**config.mk**
```make
export PLATFORM = asap7
export DESIGN_NAME = decoder_seq_nx2n
export DESIGN_NICKNAME = d
export VERILOG_FILES = /design/src/rtl/decoder_pkg.sv /design/src/rtl/decoder_nx2n.sv /design/src/rtl/decoder_seq_nx2n.sv
export SDC_FILE = /design/constraint.sdc
export NUM_CORES = 1
export LEC_CHECK = 0
export BUFFER_PORTS_ARGS = -buffer_cell BUFx4_ASAP7_75t_R
export CORE_ASPECT_RATIO = 1.75
export CORE_UTILIZATION = 40
export CORNER = TC
export DETAILED_ROUTE_END_ITERATION = 7
export GPL_TIMING_DRIVEN = 0
export PLACE_DENSITY = 0.6
export SETUP_SLACK_MARGIN = 30.0
export SYNTH_ARGS = -nofsm -noshare
export SYNTH_HDL_FRONTEND = slang
export SYNTH_SLANG_ARGS = --single-unit
```
**constraint.sdc**
```tcl
# times in ps, capacitances in fF
create_clock -name clk -period 560 [get_ports clk]
set_input_delay 0 -clock clk [delete_from_list [all_inputs] [get_ports clk]]
set_output_delay 0 -clock clk [all_outputs]
set_load 3 [all_outputs]
```
**src/rtl/decoder_pkg.sv**
```systemverilog
// Shared types and helpers for the sequenced N-to-2^N decoder.
package decoder_pkg;

   localparam int DEC_IN_W  = 5;
   localparam int DEC_OUT_W = 2 ** DEC_IN_W;

   typedef enum logic {S_IDLE, S_SWEEP} dec_state_t;

   function automatic logic [DEC_OUT_W-1:0] onehot(input logic [DEC_IN_W-1:0] idx);
      return DEC_OUT_W'(1) << idx;
   endfunction

endpackage

```
**src/rtl/decoder_nx2n.sv**
```systemverilog
// Combinational index-to-one-hot decoder with enable and an optional
// masked index that never asserts its output bit.
module decoder_nx2n
   import decoder_pkg::*;
#(
   parameter int IN_W     = DEC_IN_W,
   parameter bit MASK_EN  = 1'b0,
   parameter int MASK_IDX = 2 ** IN_W - 1
) (
   input  logic [IN_W-1:0]      idx,
   input  logic                 en,
   output logic [2**IN_W-1:0]   onehot_out
);

   localparam int OUT_W = 2 ** IN_W;
   localparam logic [IN_W-1:0] MASK_IDX_W = IN_W'(MASK_IDX);

   logic [OUT_W-1:0] raw;
   logic             masked;

   generate
      if (IN_W == DEC_IN_W) begin : g_pkg_width
         assign raw = onehot(idx);
      end else begin : g_any_width
         assign raw = {{(OUT_W-1){1'b0}}, 1'b1} << idx;
      end
   endgenerate

   assign masked     = MASK_EN && (idx == MASK_IDX_W);
   assign onehot_out = (en && !masked) ? raw : '0;

endmodule

```
**src/rtl/decoder_seq_nx2n.sv**
```systemverilog
// Registered N-to-2^N write-enable decoder with request handshake and a
// power-up sweep mode. Define DECODER_ZERO_REG_MASK_EN to mask index ZERO_IDX.
module decoder_seq_nx2n
   import decoder_pkg::*;
#(
   parameter int IN_W     = DEC_IN_W,
   parameter int ZERO_IDX = 2 ** IN_W - 1
) (
   input  logic                 clk,
   input  logic                 reset_n,
   input  logic [IN_W-1:0]      in_idx,
   input  logic                 in_en,
   input  logic                 in_valid,
   output logic                 in_ready,
   input  logic                 sweep_start,
   output logic                 sweep_busy,
   output logic                 sweep_done,
   output logic [2**IN_W-1:0]   out,
   output logic                 out_valid
);

   localparam int OUT_W = 2 ** IN_W;
`ifdef DECODER_ZERO_REG_MASK_EN
   localparam bit MASK_EN = 1'b1;
`else
   localparam bit MASK_EN = 1'b0;
`endif
   localparam logic [IN_W:0] CNT_ONE  = (IN_W+1)'(1);
   localparam logic [IN_W:0] CNT_LAST = (IN_W+1)'(OUT_W - 1);
   localparam logic [IN_W:0] CNT_END  = (IN_W+1)'(OUT_W);

   dec_state_t       state_q, state_d;
   logic [IN_W:0]    cnt_q, cnt_d;
   logic [OUT_W-1:0] out_q, out_d;
   logic             out_valid_q, out_valid_d;
   logic             sweep_done_q, sweep_done_d;
   logic [IN_W-1:0]  dec_idx;
   logic             dec_en;
   logic [OUT_W-1:0] dec_out;

   decoder_nx2n #(
      .IN_W     (IN_W),
      .MASK_EN  (MASK_EN),
      .MASK_IDX (ZERO_IDX)
   ) u_dec (
      .idx        (dec_idx),
      .en         (dec_en),
      .onehot_out (dec_out)
   );

   assign in_ready   = (state_q == S_IDLE) && !sweep_start;
   assign sweep_busy = (state_q == S_SWEEP);

   always_comb begin
      state_d      = state_q;
      cnt_d        = cnt_q;
      sweep_done_d = 1'b0;
      dec_idx      = in_idx;
      dec_en       = 1'b0;
      case (state_q)
         S_IDLE: begin
            if (sweep_start) begin
               dec_idx = '0;
               dec_en  = 1'b1;
               cnt_d   = CNT_ONE;
               state_d = S_SWEEP;
            end else if (in_valid && in_en) begin
               dec_en = 1'b1;
            end
         end
         S_SWEEP: begin
            // The counter runs one past the last index so the return-to-idle
            // edge can be recognised without an extra state.
            if (cnt_q == CNT_END) begin
               state_d = S_IDLE;
               cnt_d   = '0;
            end else begin
               dec_idx      = cnt_q[IN_W-1:0];
               dec_en       = 1'b1;
               cnt_d        = cnt_q + CNT_ONE;
               sweep_done_d = (cnt_q == CNT_LAST);
            end
         end
         default: state_d = S_IDLE;
      endcase
      out_d       = dec_out;
      out_valid_d = |dec_out;
   end

   always_ff @(posedge clk or negedge reset_n) begin
      if (!reset_n) begin
         state_q      <= S_IDLE;
         cnt_q        <= '0;
         out_q        <= '0;
         out_valid_q  <= 1'b0;
         sweep_done_q <= 1'b0;
      end else begin
         state_q      <= state_d;
         cnt_q        <= cnt_d;
         out_q        <= out_d;
         out_valid_q  <= out_valid_d;
         sweep_done_q <= sweep_done_d;
      end
   end

   assign out        = out_q;
   assign out_valid  = out_valid_q;
   assign sweep_done = sweep_done_q;

endmodule

```
# After elaboration in Yosys (flattened, before gate mapping)
# Cells that the tools add are included.
# op_classes
add_sub_neg	1
eq_ne	3
shift	1
mux	15
bitwise	1
reduce_logical	4
# ops
cell	n
32-bit 2-to-1 mux	1
32-bit OR reduction	1
1-bit by 5-bit << shifter with 32-bit output, first input constant	1
6-bit 2-to-1 mux	2
6-bit case mux with 2 select lines	1
5-bit 2-to-1 mux	2
5-bit case mux with 2 select lines	1
6-bit by 1-bit adder with 6-bit output, second input constant	1
6-bit by 5-bit == test with 1-bit output, second input constant	1
6-bit == test, second input constant	1
1-bit 2-to-1 mux	6
1-bit case mux with 2 select lines	2
1-bit logical AND	2
2-bit inequality test, second input constant	1
1-bit zero test	1
1-bit inverter	1
# word_totals
reg_bits	41
inputBits	10
out_inout_bits	36

# Logic depth before layout (Yosys ltp)
# Gate-level depths: netlist (run 1).
# logic_depth
depth_word	6
depth_mapped	7
depth_no_buf	6

# By module
# Synthesis (run 1) repeated with hierarchy kept, for this count alone.
# unflattened
cells_unflattened	190
area_unflattened_um2	28.723
# by_module_without_submodules
module	n_inst	cells_each	area_per_inst_um2	seq_area_each_um2
decoder_seq_nx2n	1	137	23.751	15.542
decoder_nx2n	1	53	4.972	0.000

# Least setup slack after synthesis (run 1)
# Ideal clock, no wire load.
# synth_timing
path_kind	reg2reg
from	reg cnt_q[1]
to	reg out_q[12] (netlist: out[12])
setup_time_ps	20.4
arrival_time_ps	248.8
slack_ps	290.8
stages_incl_launch_ff	6
path_buffers	0
period_less_slack_ps	269.2
cell_sequence	DFFASRHQNx1 -> AND4x2 -> AND5x2 -> AO221x2 -> AND2x4 -> AND3x2
# synth_via
elab_chain_cells	5
word_cells_on_any_way	7
cone_classes	1 x eq/ne; 1 x shift; 5 x mux
# synth_rtl
element	line	text
from (decl)	decoder_seq_nx2n.sv:33	logic [IN_W:0] cnt_q, cnt_d;
from (signal assigned)	decoder_seq_nx2n.sv:99	cnt_q <= cnt_d;
6-bit == test	decoder_seq_nx2n.sv:74	if (cnt_q == CNT_END) begin
5-bit 2-to-1 mux	decoder_seq_nx2n.sv:74	
5-bit case mux with 2 select lines	decoder_seq_nx2n.sv:60	case (state_q)
1-bit by 5-bit << shifter with 32-bit output	decoder_pkg.sv:10	return DEC_OUT_W'(1) << idx;
32-bit 2-to-1 mux (*)	decoder_nx2n.sv:30	assign onehot_out = (en && !masked) ? raw : '0;
named net dec_out[12]	decoder_seq_nx2n.sv:39	logic [OUT_W-1:0] dec_out;
to (signal assigned)	decoder_seq_nx2n.sv:100	out_q <= out_d;
to (decl)	decoder_seq_nx2n.sv:34	logic [OUT_W-1:0] out_q, out_d;
# Mark *: on every way through the listed nets, which the timed path passes. The rest lies on a longest branch.
# A chain may end at the register's enable or synchronous reset.

# Worst setup path in the final report (run 1)
# Ends and elaborated chain as after synthesis.

==> impl_metrics.tcl, run 1 <==
set metrics [dict create \
    postSynthAreaPerCell_um2 0.148 \
    end_kind "flip-flop" \
    layout-drive-gt1-share_pct 39.9 \
    totalNegativeSetupSlack_ps 0 \
    synthFlopType "DFFASRHQNx1" \
    cts_num_sinks 41 \
    crit_required_ps 598 \
    remaining_drc_errors 0 \
    tightest_slew_ps 171 \
    syn2layout_area_growth_pct 35.6 \
    p_leak_nw 28.7 \
    routed_wirelength_um 470 \
    firstDrtPassIters 2 \
    powerDensity_nw_per_um2 8250 \
    insertedDiodeCount 0 \
    fin_crit_sh_pct 51.9 \
    switching_share_pct 39.8 \
    slew_headroom_pct 46.4 \
    power_switching_mw 0.125 \
    min_period_ps 291 \
    dp_hpwl_um 379 \
    postRouteAntennaNets 0 \
    clkTransAtPathRegs_ps 22 \
    syn_inst 189 \
    rsz0062_at_grt "no" \
    track_usage_pct 5.94 \
    rows 40 \
    m2Wirelength_um 135 \
    htreeDepth 2 \
    clock_path_buffers 2 \
    p_clk_share_pct 16.1 \
    cts_resized 0 \
    critPathLaunchType "flip-flop" \
    die_area_um2 109 \
    setup_violations 0 \
    crit_fanout 8 \
    outcome "finished, final reports clean" \
    grt_max_degree 42 \
    finalWeightedCongestion 0.510 \
    ir_drop_uv 1870 \
    finalHoldViolations 0 \
    synth_warnings 1 \
    crit_arrival_ps 329 \
    cts-root-buf "BUFx4" \
    internal_power_mw 0.189 \
    p_seq_share_pct 32.1 \
    cts_buffers 5 \
    io_pins 46 \
    yosysUniqueCellTypes 30 \
    fmax_ghz 3.44 \
    final_common_cell "BUFx4" \
    critPathKind "flip-flop to flip-flop" \
    grt_pass1_vias 1829 \
    cts_hold_buffers 7 \
    die_w_um 8.32 \
    placed_cells 354 \
    start_util_pct 41.4 \
    cts_tree "built" \
    die_y_um 13.1 \
    m3_length_um 276 \
    stdcell_count 368 \
    p_comb_share_pct 51.8 \
    synth_area_um2 28.0 \
    clk_latency_ps 56 \
    final_util_pct 56.1 \
    async_flop_share_pct 100 \
    cap_violations 0 \
    ys_seq_elements 41 \
    wl_m4_um 34 \
    final_cell_mix "BUFx4 (50), INVx1 (43), DFFASRHQNx1 (41), TIEHIx1 (41), AND2x2 (28)" \
    portBuffers 45 \
    num-nets-final 298 \
    final_max_slew_viol_count 0 \
    reg2regPathDepth 5 \
    via_count 1776 \
    ys_seq_area_share_pct 55.5 \
    drt_iter0_drc 26 \
    fin_skew_ps 3.42 \
    fillers 413 \
    coreArea_um2 67.7 \
    grt_pass1_wl_um 803 \
    post_drt_wl_per_cell_um 1.28 \
    hold_path_depth 4 \
    overflow 0 \
    vias_per_cell 4.83 \
    postCtsSetupRepairBufs 0 \
    min_path_type "primary input to flip-flop" \
]
## state kept, by name (all words and copies together), names as in the netlist
signal      cells
sweep_done      1
out_valid       1
cnt_q           6
sweep_busy      1
out            32
## per-layer routing
layer | vias up | track usage (%) | share of wire [%]
M7 | - | 0 | 0
M6 | 0 | 0 | 0
M2 | 946 | 9.49 | 29
M1 | 740 | - | -
M4 | 29 | 2.33 | 7.2
M5 | 0 | 3.02 | 5.1
M3 | 61 | 14.0 | 59
## cell families (layout without fill, tap and decap cells)
kind of cell	Yosys count	in the layout	synth area share (%)
compound gates	22	22	9.95
buf+inv	49	108	8.33
flops	41	41	55.5
other cells	1	41	0.156
simple gates	76	76	26.0
## critical path, cell delays in order (launching register included)
cell	delay, ps
DFFASRHQNx1	84
AND4x2	56
AND5x2	45
AO221x2	30
AND2x4	27
AND3x2	28
## power by group through the flow
stage / clock (mW) / combinational [mW] / sequential [mW]
floorplan: 0 / 0.125 / 0.101
global placement: 0 / 0.162 / 0.102
detailed placement: 0 / 0.163 / 0.103
CTS: 0.0519 / 0.164 / 0.101
global route: 0.0543 / 0.171 / 0.102
finish: 0.0505 / 0.162 / 0.101
## final timing paths
path / slack [ps] / endpoint / from
max: 269 / out[12] / cnt_q[1]
min: 6 / out[6] / in_idx[0]
max reg2reg: 269 / out[12] / cnt_q[1]
min reg2reg: 80 / cnt_q[3] / cnt_q[3]
max in group asynchronous: 513 / out[21] / reset_n
min in group asynchronous: 11 / out[2] / reset_n
## final cells by class
type,instances,area [um^2],share of cell area [%]
Sequential cell,41,15.5,40.9
Clock buffer,6,0.714,1.88
Tie cell,41,1.79,4.72
Multi-Input combinational cell,98,10.1,26.5
Clock inverter,1,0.0729,0.192
Buffer,4,0.335,0.883
Inverter,45,2.00,5.26
Tap cell,80,2.33,6.14
Timing Repair Buffer,52,5.10,13.4
## through the flow
step	setup slack [ps]	area [um^2]	hold slack, ps	power, mW
after floorplan	291	29.7	-21.2	0.226
after global placement	275	36.7	22.4	0.264
after detailed placement	274	36.7	22.3	0.266
after CTS	270	38.0	4.79	0.317
after global routing	262	38.0	5.87	0.327
final	269	38.0	6.17	0.313
## synth_stat cells, drive strengths merged (2+ instances only)
library cell	number	share of area (%)
NOR2	14	4.4
AND3	17	5.7
OA21	3	1.1
AO21	9	2.8
AND4	2	0.78
AO22	2	0.94
OR2	3	0.94
AND2	30	9.8
NAND2	3	0.94
AO31	2	1.7
AND5	3	1.9
OR4	2	0.73
DFFASRHQN	41	56
INV	45	7.1
BUF	4	1.2
Power figures use the tool's default switching activity.
==> run 2: changes to the inputs <==
--- a/config.mk
+++ b/config.mk
@@ -11,7 +11,7 @@
 export CORNER = TC
 export DETAILED_ROUTE_END_ITERATION = 7
 export GPL_TIMING_DRIVEN = 0
-export PLACE_DENSITY = 0.6
+export PLACE_DENSITY = 0.62
 export SETUP_SLACK_MARGIN = 30.0
 export SYNTH_ARGS = -nofsm -noshare
 export SYNTH_HDL_FRONTEND = slang
==> constraint.sdc (replaced) <==
# times in ps, capacitances in fF
create_clock -name clk -period 250 [get_ports clk]
set_input_delay 0 -clock clk [delete_from_list [all_inputs] [get_ports clk]]
set_output_delay 0 -clock clk [all_outputs]
set_load 3 [all_outputs]
==> impl_metrics.tcl, run 2 (synthesis gave the netlist of run 1 again) <==
set metrics [dict create \
    finalWorstSetupSlack_ps -9.65 \
    power_mw 0.788 \
    dpl_cell_area_um2 36.8 \
    track_usage_pct 6.35 \
    via_count 1874 \
    cap_violations 0 \
    fin_skew_ps 4.46 \
    postLayoutCellArea_um2 41.6 \
    routed_wirelength_um 509 \
    totalNegativeSetupSlack_ps -161 \
    dp_hpwl_um 380 \
    firstDrtPassIters 2 \
    setup_violations 28 \
    clock_path_buffers 2 \
    final_max_slew_viol_count 0 \
    crit_arrival_ps 298 \
    grt_pass1_vias 1926 \
    crit_required_ps 288 \
    violations "setup timing" \
    die_area_um2 109 \
    finalHoldViolations 0 \
    max_stage_delay_ps 66 \
    overflow 0 \
    drt_iter0_drc 7 \
    num-nets-final 322 \
    cts-root-buf "BUFx4" \
    grt_max_degree 42 \
    rsz0062_at_grt "yes" \
    fillers 371 \
    post_drt_wl_per_cell_um 1.30 \
    crit_fanout 8 \
    worstPathCellList "AND4x2, AND5x1, OR2x2, AND2x4, AND3x2" \
    remaining_drc_errors 0 \
    postRouteAntennaNets 0 \
    final_cell_mix "BUFx4 (48), INVx1 (43), DFFASRHQNx1 (41), TIEHIx1 (41), AND2x2 (24)" \
    final_common_cell "BUFx4" \
    fin_hold_ws_ps 5.14 \
    min_path_type "primary input to async pin" \
    powerDensity_nw_per_um2 18900 \
    htreeDepth 2 \
    clkTransAtPathRegs_ps 24 \
    largest_reg_flops 32 \
    grt_use_m3_pct 15.2 \
    clk_latency_ps 57 \
    portBuffers 45 \
    outcome "finished with violations" \
    syn2layout_area_growth_pct 48.7 \
    gr-usage-m2_pct 9.69 \
    fin_crit_sh_pct 104 \
    fmax_ghz 3.85 \
    vias_per_cell 4.77 \
    insertedDiodeCount 0 \
    die_w_um 8.32 \
    grt_util_m4_pct 2.41 \
    p_leak_nw 36.6 \
    end_kind "flip-flop" \
    layout-drive-gt1-share_pct 45.7 \
    cts_num_sinks 41 \
    reg2reg_slack_ps -10 \
    slew_headroom_pct 44.2 \
    io_pins 46 \
    critPathLaunchType "flip-flop" \
    ir_drop_uv 5240 \
    coreArea_um2 67.7 \
    dp_slack_ps -26.9 \
    cts_buffers 5 \
    min_period_ps 260 \
    cts_tree "built" \
    tightest_slew_ps 179 \
    grt_pass1_wl_um 848 \
    critPathKind "flip-flop to flip-flop" \
    top_usage_layer "M3" \
    cp_slowest_cell "DFFASRHQNx1" \
    die_y_um 13.1 \
    start_util_pct 41.4 \
    finalWeightedCongestion 0.514 \
    rows 40 \
]
## run 2: cell count changes in the layout (fill, tap and decap cells not counted), sizes merged
cell  delta
INV      +1
BUF     +24
## run 2: layout make-up
| cell class | count | area, um^2 | area share (%) |
|---|---|---|---|
| clock inverter | 2 | 0.146 | 0.350 |
| buffer | 4 | 0.642 | 1.54 |
| sequential | 41 | 15.5 | 37.3 |
| clock buffer | 6 | 0.714 | 1.72 |
| timing repair buffer | 76 | 7.95 | 19.1 |
| tap | 80 | 2.33 | 5.60 |
| tie | 41 | 1.79 | 4.31 |
| inverter | 45 | 2.03 | 4.87 |
| multi-input combinational | 98 | 10.5 | 25.2 |
## run 2: path summary, 6_finish.rpt
kind | startpoint | endpoint | cells after the start
min in group clk | in_valid | out_valid | 4
max in group asynchronous | reset_n | out[3] | 3
worst max-delay path | cnt_q[4] | out[7] | 5
worst min-delay path | reset_n | out_valid | 3
worst max register to register | cnt_q[4] | out[7] | 5
worst min register to register | cnt_q[3] | cnt_q[3] | 2
## run 2: routing by layer
metal | vias to the layer above | wire length [um]
M6 | 0 | 0
M4 | 32 | 36
M2 | 981 | 138
M5 | 0 | 29
M1 | 789 | -
M3 | 72 | 304
M7 | - | 0
## run 2: critical path: cells and delay by family, from the launching register on
family	cells	cell delay, ps
DFF	1	66
and+or+nand+nor	5	175
## run 2: repair_timing
item	4_1_cts	5_1_grt
endpoints found under the setup margin	38	42
hold endpoints to repair	48	0
pin swaps	17	9
hold buffers	8	0
cloned	1	0
gates resized for setup	26	5
setup buffers	18	4
## run 2: report_power, final
part | internal [mW] | total, mW | switching [mW]
Clock | 0.0562 | 0.119 | 0.0624
Sequential | 0.197 | 0.215 | 0.0174
Combinational | 0.230 | 0.454 | 0.224
Total | 0.484 | 0.788 | 0.304
## run 2: through the flow
step                      util, %  cells
after floorplan                 -    229
after global placement       54.4    354
after detailed placement     54.4    354
after CTS                    60.6    389
after global routing         61.5    393
final                        61.5    393
==> run 3: changes to the inputs <==
--- a/config.mk
+++ b/config.mk
@@ -9,6 +9,7 @@
 export CORE_ASPECT_RATIO = 1.75
 export CORE_UTILIZATION = 40
 export CORNER = TC
+export CTS_BUF_LIST = BUFx8_ASAP7_75t_R
 export DETAILED_ROUTE_END_ITERATION = 7
 export GPL_TIMING_DRIVEN = 0
 export PLACE_DENSITY = 0.62
==> impl_metrics.tcl, run 3 (synthesis gave the netlist of run 1 again) <==
set metrics [dict create \
    outcome "finished with violations" \
    violations "setup timing" \
    portBuffers 45 \
    critPathLaunchType "flip-flop" \
    p_leak_nw 36.5 \
    post_drt_wl_per_cell_um 1.31 \
    fin_skew_ps 2.53 \
    firstDrtPassIters 3 \
    setup_violations 26 \
    switching_share_pct 38.3 \
    postRouteAntennaNets 0 \
    final_max_slew_viol_count 0 \
    clk_latency_ps 48 \
    reg2reg_slack_ps -7 \
    p_clk_share_pct 17.2 \
    start_util_pct 41.4 \
    grt_max_degree 42 \
    routed_wirelength_um 508 \
    min_path_type "primary input to flip-flop" \
    critPathKind "flip-flop to flip-flop" \
    grt_pass1_vias 1881 \
    layout-drive-gt1-share_pct 45.6 \
    final_util_pct 61.5 \
    vias_per_cell 4.73 \
    grt_pass1_wl_um 837 \
    syn2layout_area_growth_pct 48.5 \
    cts_num_sinks 41 \
    die_area_um2 109 \
    die_y_um 13.1 \
    final_common_cell "BUFx4" \
    crit_fanout 8 \
    fin_hold_ws_ps 2.95 \
    min_period_ps 257 \
    p_comb_share_pct 55.6 \
    cts-root-buf "BUFx8" \
    dp_slack_ps -26.9 \
    die_w_um 8.32 \
    fin_crit_sh_pct 103 \
    crit_required_ps 280 \
    crit_arrival_ps 287 \
    fillers 380 \
    finalWorstSetupSlack_ps -6.78 \
    rows 40 \
    coreArea_um2 67.7 \
    slew_headroom_pct 44.5 \
    finalHoldViolations 0 \
    internal_power_mw 0.491 \
    power_switching_mw 0.305 \
    clock_path_buffers 2 \
    remaining_drc_errors 0 \
    rsz0062_at_grt "yes" \
    ir_drop_uv 4900 \
    cap_violations 0 \
    p_seq_share_pct 27.2 \
    clkTransAtPathRegs_ps 16 \
    via_count 1841 \
    powerDensity_nw_per_um2 19100 \
    cts_tree "built" \
    fmax_ghz 3.89 \
    io_pins 46 \
    overflow 0 \
    final_cell_mix "BUFx4 (44), INVx1 (43), DFFASRHQNx1 (41), TIEHIx1 (41), AND2x2 (26)" \
    largest_reg_flops 32 \
    tightest_slew_ps 178 \
    track_usage_pct 6.31 \
    finalWeightedCongestion 0.514 \
    drt_iter0_drc 14 \
    dp_hpwl_um 380 \
    htreeDepth 2 \
    num-nets-final 318 \
    cts_buffers 5 \
    end_kind "flip-flop" \
    insertedDiodeCount 0 \
]
## run 3: cell count changes in the layout (fill, tap and decap cells not counted), sizes merged
cell / change
BUF: -5
INV: +1
## run 3: power by group through the flow
stage / combinational [mW] / sequential, mW / clock (mW)
4_1_cts: 0.426 / 0.217 / 0.140
3_5_place_dp: 0.367 / 0.230 / 0
2_1_floorplan: 0.284 / 0.225 / 0
5_1_grt: 0.463 / 0.219 / 0.147
6_report: 0.443 / 0.216 / 0.137
3_3_place_gp: 0.365 / 0.230 / 0
## run 3: through the flow
stage	TNS, ps	instance area (um^2)	std cells	total power, mW
final	-106	41.6	389	0.796
after global routing	-309	41.6	389	0.829
after CTS	-100	40.7	384	0.782
after detailed placement	-696	36.8	354	0.598
after global placement	-657	36.8	354	0.595
after floorplan	-232	29.9	229	0.509
## run 3: layout make-up
type	instances	area (um^2)	share of cell area, %
Tap cell	80	2.33	5.61
Multi-Input combinational cell	98	10.6	25.5
Timing Repair Buffer	72	7.57	18.2
Sequential cell	41	15.5	37.4
Inverter	45	2.03	4.87
Tie cell	41	1.79	4.31
Clock buffer	5	0.875	2.10
Clock inverter	3	0.204	0.491
Buffer	4	0.642	1.54
## run 3: final timing paths
kind,from,depth (start not counted),endpoint
worst max-delay path,cnt_q[4],6,out[3]
worst min-delay path,in_valid,3,out_valid
worst max register to register,cnt_q[4],6,out[3]
worst min register to register,cnt_q[5],1,sweep_done
max in group asynchronous,reset_n,3,cnt_q[4]
min in group asynchronous,reset_n,3,out_valid
## run 3: repair_timing
item	in CTS	in global routing
cloned	1	0
hold endpoints to repair	42	1
pin swaps	17	13
setup endpoints to repair	38	41
hold buffers	3	1
gates resized for setup	20	7
setup buffers	18	4
## run 3: routing by layer
metal / share of wire, % / routed length (um) / track usage [%] / up-vias
M1: - / - / - / 781
M2: 27 / 135 / 9.48 / 953
M3: 60 / 304 / 15.3 / 75
M4: 7.7 / 39 / 2.48 / 32
M5: 5.7 / 29 / 3.30 / 0
M6: 0 / 0 / 0 / 0
M7: 0 / 0 / 0 / -
## run 3: worst max-delay path, stage by stage (launching register included)
cell         delay, ps
DFFASRHQNx1         63
AND4x2              49
AO22x1              31
AO21x1              24
BUFx6f              21
AND3x1              28
AND2x2              21
